File: config.mk
export PLATFORM = ihp-sg13g2
export DESIGN_NAME = fp_add_sched
export DESIGN_NICKNAME = d
export VERILOG_FILES = /design/src/rtl/fp_add_sched.sv
export SDC_FILE = /design/constraint.sdc
export NUM_CORES = 1
export LEC_CHECK = 0
export BUFFER_PORTS_ARGS = -buffer_cell sg13g2_buf_1
export CORE_MARGIN = 22
export CORE_UTILIZATION = 30
export CTS_BUF_LIST = sg13g2_buf_2 sg13g2_buf_4 sg13g2_buf_8
export CTS_CLUSTER_DIAMETER = 40
export DETAILED_ROUTE_END_ITERATION = 8
export PLACE_DENSITY = 0.63
export REMOVE_ABC_BUFFERS = 1
export SYNTH_ARGS = -nofsm -noshare
export SYNTH_HDL_FRONTEND = slang
export SYNTH_SLANG_ARGS = --single-unit
export TNS_END_PERCENT = 50
File: constraint.sdc
create_clock -name clk_i -period 3.85 [get_ports clk_i]
set_input_delay 1.155 -clock clk_i [delete_from_list [all_inputs] [get_ports clk_i]]
set_output_delay 1.155 -clock clk_i [all_outputs]
set_load 0.05 [all_outputs]
File: src/rtl/fp_add_sched.sv
`default_nettype none
// ============================================================================
// Module      : fp_add_sched
// Description : Round-robin scheduler sharing one fixed-latency FP add pipe
//               among NUM_REQ requesters, with a tagged response bus.
// Revision    : 1.0 - initial release
// ============================================================================
module fp_add_sched #(
    parameter int WIDTH    = 24,
    parameter int NUM_REQ  = 4,
    parameter int PIPE_LAT = 3,
    parameter int IDW      = $clog2(NUM_REQ)
) (
    input  logic                     clk_i,
    input  logic                     rst_ni,
    input  logic [NUM_REQ-1:0]       req_valid_i,
    output logic [NUM_REQ-1:0]       req_ready_o,
    input  logic [NUM_REQ*WIDTH-1:0] req_a_i,
    input  logic [NUM_REQ*WIDTH-1:0] req_b_i,
    input  logic [NUM_REQ*4-1:0]     req_op_i,
    input  logic                     flush_i,
    output logic [WIDTH-1:0]         pipe_a_o,
    output logic [WIDTH-1:0]         pipe_b_o,
    output logic [3:0]               pipe_op_o,
    input  logic [WIDTH-1:0]         pipe_result_i,
    output logic                     rsp_valid_o,
    output logic [IDW-1:0]           rsp_id_o,
    output logic [WIDTH-1:0]         rsp_result_o,
    output logic                     rsp_err_o,
    output logic                     busy_o
);

    // One stage per edge between handshake and the response register load.
    localparam int C_DEPTH = PIPE_LAT + 2;

    typedef struct packed {
        logic           valid;
        logic [IDW-1:0] id;
        logic           err;
    } tag_t;

    function automatic logic op_legal(input logic [3:0] op);
        case (op)
            4'b0000, 4'b0100, 4'b0001, 4'b0010, 4'b1000, 4'b1001: op_legal = 1'b1;
            default:                                              op_legal = 1'b0;
        endcase
    endfunction

    logic [IDW-1:0]   ptr_q, ptr_d;
    logic [WIDTH-1:0] pipe_a_q, pipe_a_d, pipe_b_q, pipe_b_d;
    logic [3:0]       pipe_op_q, pipe_op_d;
    tag_t             trk_q [C_DEPTH];
    tag_t             trk_d [C_DEPTH];
    logic             rsp_valid_q, rsp_valid_d, rsp_err_q, rsp_err_d;
    logic [IDW-1:0]   rsp_id_q, rsp_id_d;
    logic [WIDTH-1:0] rsp_result_q, rsp_result_d;

    logic             gnt_valid;
    logic [IDW-1:0]   gnt_idx;
    logic [IDW-1:0]   cand;
    logic [3:0]       sel_op;
    logic             sel_legal;

    always_comb begin
        gnt_valid   = 1'b0;
        gnt_idx     = '0;
        cand        = '0;
        req_ready_o = '0;
        for (int k = 1; k <= NUM_REQ; k++) begin
            cand = IDW'((int'(ptr_q) + k) % NUM_REQ);
            if (!gnt_valid && req_valid_i[cand]) begin
                gnt_valid = 1'b1;
                gnt_idx   = cand;
            end
        end
        if (flush_i) begin
            gnt_valid = 1'b0;
        end
        if (gnt_valid) begin
            req_ready_o[gnt_idx] = 1'b1;
        end
    end

    always_comb begin
        sel_op    = req_op_i[gnt_idx*4 +: 4];
        sel_legal = op_legal(sel_op);

        ptr_d     = gnt_valid ? gnt_idx : ptr_q;
        pipe_a_d  = pipe_a_q;
        pipe_b_d  = pipe_b_q;
        pipe_op_d = pipe_op_q;
        // Illegal ops never reach the pipe; their tag alone carries the error.
        if (gnt_valid && sel_legal) begin
            pipe_a_d  = req_a_i[gnt_idx*WIDTH +: WIDTH];
            pipe_b_d  = req_b_i[gnt_idx*WIDTH +: WIDTH];
            pipe_op_d = sel_op;
        end

        trk_d[0].valid = gnt_valid;
        trk_d[0].id    = gnt_valid ? gnt_idx : '0;
        trk_d[0].err   = gnt_valid & ~sel_legal;
        for (int i = 1; i < C_DEPTH; i++) begin
            trk_d[i] = trk_q[i-1];
        end

        rsp_valid_d  = trk_q[C_DEPTH-1].valid;
        rsp_id_d     = trk_q[C_DEPTH-1].valid ? trk_q[C_DEPTH-1].id : '0;
        rsp_err_d    = trk_q[C_DEPTH-1].valid & trk_q[C_DEPTH-1].err;
        rsp_result_d = (trk_q[C_DEPTH-1].valid && !trk_q[C_DEPTH-1].err) ? pipe_result_i : '0;
    end

    always_ff @(posedge clk_i or negedge rst_ni) begin
        if (!rst_ni) begin
            ptr_q        <= IDW'(NUM_REQ - 1);
            pipe_a_q     <= '0;
            pipe_b_q     <= '0;
            pipe_op_q    <= '0;
            for (int i = 0; i < C_DEPTH; i++) begin
                trk_q[i] <= '0;
            end
            rsp_valid_q  <= 1'b0;
            rsp_id_q     <= '0;
            rsp_result_q <= '0;
            rsp_err_q    <= 1'b0;
        end else begin
            ptr_q        <= ptr_d;
            pipe_a_q     <= pipe_a_d;
            pipe_b_q     <= pipe_b_d;
            pipe_op_q    <= pipe_op_d;
            for (int i = 0; i < C_DEPTH; i++) begin
                trk_q[i] <= trk_d[i];
            end
            rsp_valid_q  <= rsp_valid_d;
            rsp_id_q     <= rsp_id_d;
            rsp_result_q <= rsp_result_d;
            rsp_err_q    <= rsp_err_d;
        end
    end

    always_comb begin
        busy_o = gnt_valid;
        for (int i = 0; i < C_DEPTH; i++) begin
            busy_o = busy_o | trk_q[i].valid;
        end
    end

    assign pipe_a_o     = pipe_a_q;
    assign pipe_b_o     = pipe_b_q;
    assign pipe_op_o    = pipe_op_q;
    assign rsp_valid_o  = rsp_valid_q;
    assign rsp_id_o     = rsp_id_q;
    assign rsp_result_o = rsp_result_q;
    assign rsp_err_o    = rsp_err_q;

endmodule
`default_nettype wire
==> flow_summary.ini, run 1 <==
[die]
core_um2 = 36470
fp.dieW_um = 237.2
die_area_um2 = 56250
io_pins = 324
initial_core_util_pct = 30.70
tap_cells = 0
fp.dieH_um = 237.2
row_count = 50

[cts]
root_buffer = buf_8
cts_setup_buffers = 0
clk_path_buf_depth = 2
postCtsHoldBufs = 0
h-tree-depth = 4
clk_pin_slew_worst_paths_ns = 0.03
clk_latency_ns = 0.23
clkSinkCount = 102
ctsResizeCount = 0
cts_buffers = 17
cts_tree = built

[detailed_routing]
routed-via-count = 5661
routed_wl_um = 31480
dr.pass1.iters = 4
wire_per_inst_um = 31.32
dr_wl_metal4_um = 382
metal2Wirelength_um = 15730
drtIter0Drc = 190
drc = 0
detail_route.vias_per_cell = 5.633
ant_nets = 0
metal3_length_um = 15370

[setup_path]
path_cells = buf_1 > nand2_1 > a21oi_1 > nand2_1 > nor2_1 > and2_1 > buf_1
path_class = input pin to output pin
regToRegStartpoint = ptr_q[1]$_DFFE_PN1P_
end_kind = output pin
max_stage_delay_ns = 0.22
cp.required_ns = 2.69
crit_fanout = 6
slowest_stage = nand2_1
cp.arrival_ns = 2.21
critPathLaunch = req_valid_i[3]
crit_path_start_kind = input pin
critPathBufInv = 2
crit_family = simple AND/OR/NAND/NOR gates

[placement]
portBuffers = 323
dp.cells = 978
gp_congestion = 0.6131
hpwlAfterDp_um = 27250

[yosys]
synth_top_area_cell = dfrbpq_1
ys_warn_count = 1
ys_seq_area_share_pct = 44.64
syn_inst = 612
avgSynthCellArea_um2 = 18.29
netlist.area_leader.share_pct = 44.64
synth_area_um2 = 11190
synth-seq-cells = 102
synth_area_leaders = dfrbpq_1 (45%), mux4_1 (19%), o21ai_1 (8.6%)
synthFlopType = dfrbpq_1
synth_cell_types = 28

[sta]
hold_viol = 0
finalSetupTns_ns = 0
finalCritPeriodShare_pct = 87.30
timing.hold.ws_ns = 0.1866
skew_ns = 0.006618
drv_fanout = 1
rsz0062_at_grt = no
period_needed_ns = 3.361
relSlewSlack_pct = 83.29
fmax_mhz = 297.5
worstMarginPinSlew_ns = 0.4190
setup_violations = 0
slew_violations = 0

[power_and_ir_drop]
powerDensity_nw_per_um2 = 305.9
p_total_uw = 4338
power.share.sequential_pct = 45.9
p_switching_uw = 1522
power_frac_comb_pct = 40.2
swShare_pct = 35.09
p_leak_uw = 1.460
power.share.clock_pct = 13.9
peakVddDrop_mv = 2.891
internal_power_uw = 2814

[grt]
grt_pass1_vias = 5953
track_usage_pct = 7.224
grt_pass1_wl_um = 45170
overflow = 0
grt_max_degree = 17
grt_antenna_before_repair = 0

[min_path]
min_from = trk_d[8]$_DFF_PN0_
hold_path.class = register to register

[finish]
drive_above_1_share_pct = 3.582
diodes = 0
fin_nets = 1236
fin_cells = 1005
synthToLayoutAreaGrowth_pct = 26.69

[status]
outcome = finished, violations left
failed_checks = fanout limit

[job]
drv_cap = 0
-- area by class of cell --
| class | count | area, um2 |
|---|---|---|
| multi-input combinational | 432 | 5483 |
| clock inverter | 10 | 54.43 |
| sequential | 102 | 4997 |
| inverter | 20 | 108.9 |
| fill | 2306 | 22290 |
| clock buffer | 17 | 401.0 |
| timing repair buffer | 424 | 3139 |
-- sequential cells by signal, summed over array words and instances (netlist names) --
| name | cells |
|---|---|
| rsp_err_o | 1 |
| pipe_a_o | 24 |
| rsp_valid_o | 1 |
| trk_q | 3 |
| rsp_result_o | 24 |
| pipe_b_o | 24 |
| ptr_q | 2 |
| trk_d | 16 |
| rsp_id_o | 2 |
| pipe_op_o | 4 |
| rsp_valid_d | 1 |
-- path summary, 6_finish.rpt --
path	cells after the start	slack (ns)	to
min in group asynchronous	1	1.19	rsp_id_o[1]$_DFF_PN0_
worst min-delay path	0	0.19	trk_d[4]$_DFF_PN0_
worst max-delay path	7	0.49	req_ready_o[3]
max in group asynchronous	5	1.82	ptr_q[1]$_DFFE_PN1P_
worst min register to register	0	0.19	trk_d[4]$_DFF_PN0_
worst max register to register	12	1.52	pipe_b_o[15]$_DFFE_PN0P_
-- layer usage --
metal / share of wire [%] / track usage, % / vias up
Metal2: 50 / 16.81 / 2532
Metal1: - / - / 3075
Metal4: 1.2 / 0 / 0
Metal3: 49 / 12.52 / 54
Metal5: 0 / 0 / -
-- synthesized netlist by cell type (3+ instances only) --
| cell | number |
|---|---|
| o21ai_1 | 106 |
| dfrbpq_1 | 102 |
| nand2_1 | 102 |
| mux4_1 | 56 |
| or2_1 | 49 |
| nor3_1 | 41 |
| and2_1 | 29 |
| buf_1 | 28 |
| inv_1 | 20 |
| buf_2 | 16 |
| nor3_2 | 9 |
| buf_4 | 8 |
| buf_8 | 6 |
| nor4_1 | 6 |
| a21oi_1 | 5 |
| nand3_1 | 4 |
| nor2_1 | 4 |
| a21o_1 | 3 |
| nand3b_1 | 3 |
| nor2b_1 | 3 |
-- worst register-to-register path, stage by stage (launching register included) --
cell and delay, ns:
dfrbpq_1 0.23, nand3b_1 0.14, and3_2 0.13, nor2_2 0.17, buf_1 0.23, mux4_1 0.21
buf_1 0.17, buf_1 0.23, buf_1 0.21, buf_1 0.22, o21ai_1 0.09, o21ai_1 0.09
or2_1 0.09
-- cell usage in the layout (no fill, tap or decap), types with 2 or more instances in the layout --
master / count
nand4_1: 2
a21oi_1: 5
buf_8: 20
nor4_1: 6
and2_1: 29
nand2_1: 102
nor2_2: 2
inv_1: 30
nor2_1: 4
mux4_1: 56
buf_2: 3
nor2b_1: 3
a21o_1: 3
buf_1: 417
o21ai_1: 106
nand2b_1: 2
a22oi_1: 2
nor3_1: 41
or2_1: 49
nor3_2: 9
dfrbpq_1: 102
nand3b_1: 3
nand3_1: 4
-- cells by family (layout without fill, tap and decap cells) --
group / Yosys count / after routing / share of synthesized area (%)
buffers and inverters: 78 / 471 / 6.386
flip-flops: 102 / 102 / 44.64
multiplexers: 57 / 57 / 19.22
AND/OR/NAND/NOR: 258 / 258 / 20.10
AO/OA/AOI/OAI: 117 / 117 / 9.659
-- metrics by stage --
step / setup slack, ns / util (%) / instance area, um2
floorplan: -2.922 / - / 10590
global placement: 0.4968 / 37.64 / 13730
detailed placement: 0.4700 / 37.64 / 13730
CTS: 0.4680 / 38.89 / 14180
global route: 0.3672 / 38.89 / 14180
finish: 0.4888 / 38.89 / 14180
-- power by group through the flow --
stage | Sequential (uW) | Combinational (uW) | Clock, uW
after floorplan | 2450 | 867 | 0
after global placement | 2000 | 1750 | 0
after detailed placement | 2010 | 1760 | 0
after CTS | 2000 | 1760 | 620
after global routing | 2030 | 1880 | 662
final | 1990 | 1740 | 604
(Power assumes the default switching activity.)
==> inputs of run 2 (changes only) <==
--- a/config.mk
+++ b/config.mk
@@ -7,12 +7,13 @@
 export LEC_CHECK = 0
 export BUFFER_PORTS_ARGS = -buffer_cell sg13g2_buf_1
 export CORE_MARGIN = 22
-export CORE_UTILIZATION = 30
+export CORE_UTILIZATION = 54
 export CTS_BUF_LIST = sg13g2_buf_2 sg13g2_buf_4 sg13g2_buf_8
 export CTS_CLUSTER_DIAMETER = 40
 export DETAILED_ROUTE_END_ITERATION = 8
-export PLACE_DENSITY = 0.63
+export PLACE_DENSITY = 0.95
 export REMOVE_ABC_BUFFERS = 1
+export SETUP_SLACK_MARGIN = 0.05
 export SYNTH_ARGS = -nofsm -noshare
 export SYNTH_HDL_FRONTEND = slang
 export SYNTH_SLANG_ARGS = --single-unit
==> run 2 against run 1 <==
Register-to-register slack lost 0.05 ns; flip-flop and latch count did not move; critical path depth unchanged; the flow still finishes with violations (fanout limit); critical endpoint is now req_ready_o[1]; sequential power is essentially flat; final area hardly changed.
==> flow_summary.ini, run 2 (same netlist as run 1, synthesis figures left out) <==
[min_path]
hold_path.class = register to register

[finish]
final_common_cell = buf_1
layout_common_cells = buf_1 (417), o21ai_1 (106), nand2_1 (102), dfrbpq_1 (102), mux4_1 (56)
utilization_pct = 70.70
fin_area_um2 = 14190
diodes = 0
fin_nets = 1237
synthToLayoutAreaGrowth_pct = 26.77
drive_above_1_share_pct = 3.678

[detailed_routing]
ant_nets = 0
dr.pass1.iters = 4
drc = 0
drtIter0Drc = 443
routed_wl_um = 32190
detail_route.vias_per_cell = 6.047
wire_per_inst_um = 32.00
routed-via-count = 6083

[sta]
period_needed_ns = 3.282
worstMarginPinSlew_ns = 0.3910
setup_violations = 0
rsz0062_at_grt = no
finalCritPeriodShare_pct = 85.24
fmax_mhz = 304.7
slew_violations = 0
timing.hold.ws_ns = 0.1914
hold_viol = 0
setup_ws_ns = 0.5682
drv_fanout = 1
relSlewSlack_pct = 84.41
skew_ns = 0.003386

[die]
initial_core_util_pct = 55.77
row_count = 37
tap_cells = 0
core_um2 = 20070
fp.dieH_um = 188.0
die_area_um2 = 35340
io_pins = 324
fp.dieW_um = 188.0

[setup_path]
crit_fanout = 7
path_class = input pin to output pin
end_kind = output pin
crit_path_start_kind = input pin
cp.required_ns = 2.69
cp.arrival_ns = 2.13

[placement]
placed_cell_area_um2 = 13740
hpwlAfterDp_um = 27350
gp_congestion = 0.6534
pre_cts_ws_ns = 0.3861
portBuffers = 323

[cts]
ctsResizeCount = 0
cts_setup_buffers = 0
clk_path_buf_depth = 2
clkSinkCount = 102
clk_pin_slew_worst_paths_ns = 0.03
postCtsHoldBufs = 0
cts_tree = built
cts_buffers = 17
clk_latency_ns = 0.23
root_buffer = buf_8
h-tree-depth = 4

[power_and_ir_drop]
powerDensity_nw_per_um2 = 306.7
p_leak_uw = 0.4680
p_total_uw = 4353
peakVddDrop_mv = 3.590

[grt]
overflow = 0
grt_pass1_wl_um = 47300
grt_max_degree = 17
track_usage_pct = 11.89
grt_pass1_vias = 5919
grt_antenna_before_repair = 0

[status]
failed_checks = fanout limit
outcome = finished, violations left

[job]
drv_cap = 0
-- run 2: cell types whose count changed in the layout (fill, tap and decap cells not counted) --
cell,change
buf_2,+1
-- run 2: final timing paths --
path	start	endpoint	slack (ns)	depth (start not counted)
max	req_valid_i[0]	req_ready_o[1]	0.57	7
min	trk_d[1]$_DFF_PN0_	trk_q[1]$_DFF_PN0_	0.19	0
max reg2reg	ptr_q[1]$_DFFE_PN1P_	pipe_b_o[5]$_DFFE_PN0P_	1.47	11
min reg2reg	trk_d[1]$_DFF_PN0_	trk_q[1]$_DFF_PN0_	0.19	0
max in group asynchronous	rst_ni	rsp_result_o[13]$_DFF_PN0_	1.90	4
min in group asynchronous	rst_ni	pipe_b_o[9]$_DFFE_PN0P_	1.23	1
-- run 2: per-stage QoR --
stage	TNS, ns	std cells
after CTS	0	1006
after global placement	0	978
after global routing	0	1006
after floorplan	-154.45	554
after detailed placement	0	979
final	0	1006
-- run 2: layer usage --
layer | track usage, % | share of wire [%] | wire, um | vias up
Metal1 | - | - | - | 3082
Metal2 | 31.22 | 52 | 16870 | 2754
Metal3 | 17.77 | 43 | 13880 | 243
Metal4 | 0.1506 | 4.4 | 1426 | 4
Metal5 | 0 | 0.037 | 12 | -
-- run 2: cell type report --
type                            instances  area (um2)
Inverter                               20       108.9
Timing Repair Buffer                  425        3148
Sequential cell                       102        4997
Fill cell                             868        5880
Clock buffer                           17       401.0
Clock inverter                         10       54.43
Multi-Input combinational cell        432        5483
-- run 2: worst max-delay path: stages --
cell,delay [ns]
buf_1,0.08
nor2b_1,0.14
a21oi_1,0.13
nand2_1,0.08
buf_1,0.23
and3_1,0.20
buf_8,0.10
-- run 2: power by group --
part,total (uW),internal [uW],switching (uW)
Sequential,2000,1860,141
Clock,596,330,266
Combinational,1760,635,1120
==> inputs of run 3 (changes only) <==
--- a/config.mk
+++ b/config.mk
@@ -6,7 +6,7 @@
 export NUM_CORES = 1
 export LEC_CHECK = 0
 export BUFFER_PORTS_ARGS = -buffer_cell sg13g2_buf_1
-export CORE_MARGIN = 22
+export CORE_MARGIN = 30
 export CORE_UTILIZATION = 54
 export CTS_BUF_LIST = sg13g2_buf_2 sg13g2_buf_4 sg13g2_buf_8
 export CTS_CLUSTER_DIAMETER = 40
==> run 3 against run 2 <==
The run still ends with fanout limit unresolved; non-clock buffer count shrank 7; critical path type unchanged; clock power hardly changed; fmax down 2.2%; combinational power barely moved.
==> flow_summary.ini, run 3 (same netlist as run 1, synthesis figures left out) <==
[power_and_ir_drop]
p_leak_uw = 0.5047
peakVddDrop_mv = 4.070
powerDensity_nw_per_um2 = 309.3

[die]
row_count = 38
io_pins = 324
initial_core_util_pct = 54.30
core_um2 = 20620
fp.dieH_um = 204.0
tap_cells = 0
die_area_um2 = 41610
fp.dieW_um = 204.0

[placement]
gp_congestion = 0.6511
hpwlAfterDp_um = 29630
dp.cells = 972
pre_cts_ws_ns = 0.4430
portBuffers = 323

[setup_path]
cp.required_ns = 2.69
end_kind = output pin
cp.arrival_ns = 2.20
crit_fanout = 5
path_class = input pin to output pin
crit_path_start_kind = input pin

[sta]
skew_ns = 0.003518
finalCritPeriodShare_pct = 87.18
setup_ws_ns = 0.4935
period_needed_ns = 3.357
hold_viol = 0
slew_violations = 0
worstMarginPinSlew_ns = 0.4324
fmax_mhz = 297.9
relSlewSlack_pct = 82.75
drv_fanout = 1
setup_violations = 0
rsz0062_at_grt = no

[finish]
synthToLayoutAreaGrowth_pct = 26.00
final_common_cell = buf_1
drive_above_1_share_pct = 3.604
fin_nets = 1230
layout_common_cells = buf_1 (411), o21ai_1 (106), nand2_1 (102), dfrbpq_1 (102), mux4_1 (56)
fillCellCount = 934
diodes = 0
fin_cells = 999

[cts]
h-tree-depth = 4
clk_path_buf_depth = 2
cts_tree = built
ctsResizeCount = 0
root_buffer = buf_8
clkSinkCount = 102
cts_setup_buffers = 0
cts_buffers = 17
postCtsHoldBufs = 0
clk_pin_slew_worst_paths_ns = 0.03
clk_latency_ns = 0.23

[job]
drv_cap = 0

[detailed_routing]
wire_per_inst_um = 34.66
drtIter0Drc = 526
ant_nets = 0
detail_route.vias_per_cell = 6.045
routed-via-count = 6039
routed_wl_um = 34620
drc = 0
dr.pass1.iters = 5

[min_path]
hold_path.class = register to register

[grt]
grt_pass1_vias = 6018
grt_max_degree = 17
grt_antenna_before_repair = 0
track_usage_pct = 10.83
overflow = 0
grt_pass1_wl_um = 49690

[status]
failed_checks = fanout limit
outcome = finished, violations left
run 3: cell types whose count changed in the layout (fill, tap and decap cells not counted):
| cell | previous run | this run |
|---|---|---|
| buf_1 | 417 | 411 |
| buf_8 | 20 | 18 |
| buf_4 | 1 | 0 |
| buf_2 | 4 | 6 |
run 3: area by class of cell:
cell class / count / area, um2 / area share, %
Clock buffer: 17 / 401.0 / 2.843
Clock inverter: 10 / 54.43 / 0.3859
Inverter: 20 / 108.9 / 0.7718
Sequential cell: 102 / 4997 / 35.43
Timing Repair Buffer: 418 / 3061 / 21.70
Multi-Input combinational cell: 432 / 5483 / 38.87
run 3: metal layers:
metal / track usage, % / vias to the layer above / wire (um)
Metal3: 17.15 / 259 / 15580
Metal2: 27.15 / 2721 / 17790
Metal1: - / 3059 / -
Metal5: 0 / - / 0
Metal4: 0.1052 / 0 / 1248
run 3: critical path: stages:
cell,delay [ns]
buf_1,0.10
nor2b_1,0.15
a21oi_1,0.05
o21ai_1,0.24
buf_1,0.19
and3_1,0.20
buf_8,0.12
run 3: final timing paths:
check / from / to / slack, ns / cells past startpoint
max: req_valid_i[1] / req_ready_o[1] / 0.49 / 7
min: trk_d[5]$_DFF_PN0_ / trk_d[1]$_DFF_PN0_ / 0.19 / 0
max reg2reg: ptr_q[0]$_DFFE_PN1P_ / pipe_b_o[4]$_DFFE_PN0P_ / 1.48 / 10
min reg2reg: trk_d[5]$_DFF_PN0_ / trk_d[1]$_DFF_PN0_ / 0.19 / 0
max in group asynchronous: rst_ni / pipe_b_o[4]$_DFFE_PN0P_ / 1.88 / 4
min in group asynchronous: rst_ni / rsp_result_o[1]$_DFF_PN0_ / 1.26 / 1
run 3: metrics by stage:
| step | TNS, ns | total power (uW) | util, % | hold WS [ns] | area [um2] |
|---|---|---|---|---|---|
| detailed placement | 0 | 3760 | 66.21 | 0.1842 | 13650 |
| global placement | 0 | 3693 | 66.21 | 0.1838 | 13650 |
| global route | 0 | 4559 | 68.42 | 0.1945 | 14110 |
| floorplan | -154.45 | 3318 | - | 0.1836 | 10590 |
| CTS | 0 | 4371 | 68.42 | 0.1851 | 14110 |
| finish | 0 | 4363 | 68.42 | 0.1927 | 14110 |
run 3: power by group:
group | switching (uW) | total (uW) | internal [uW]
Combinational | 1140 | 1760 | 620
Sequential | 149 | 2010 | 1860
Clock | 268 | 598 | 330
Total | 1560 | 4360 | 2810
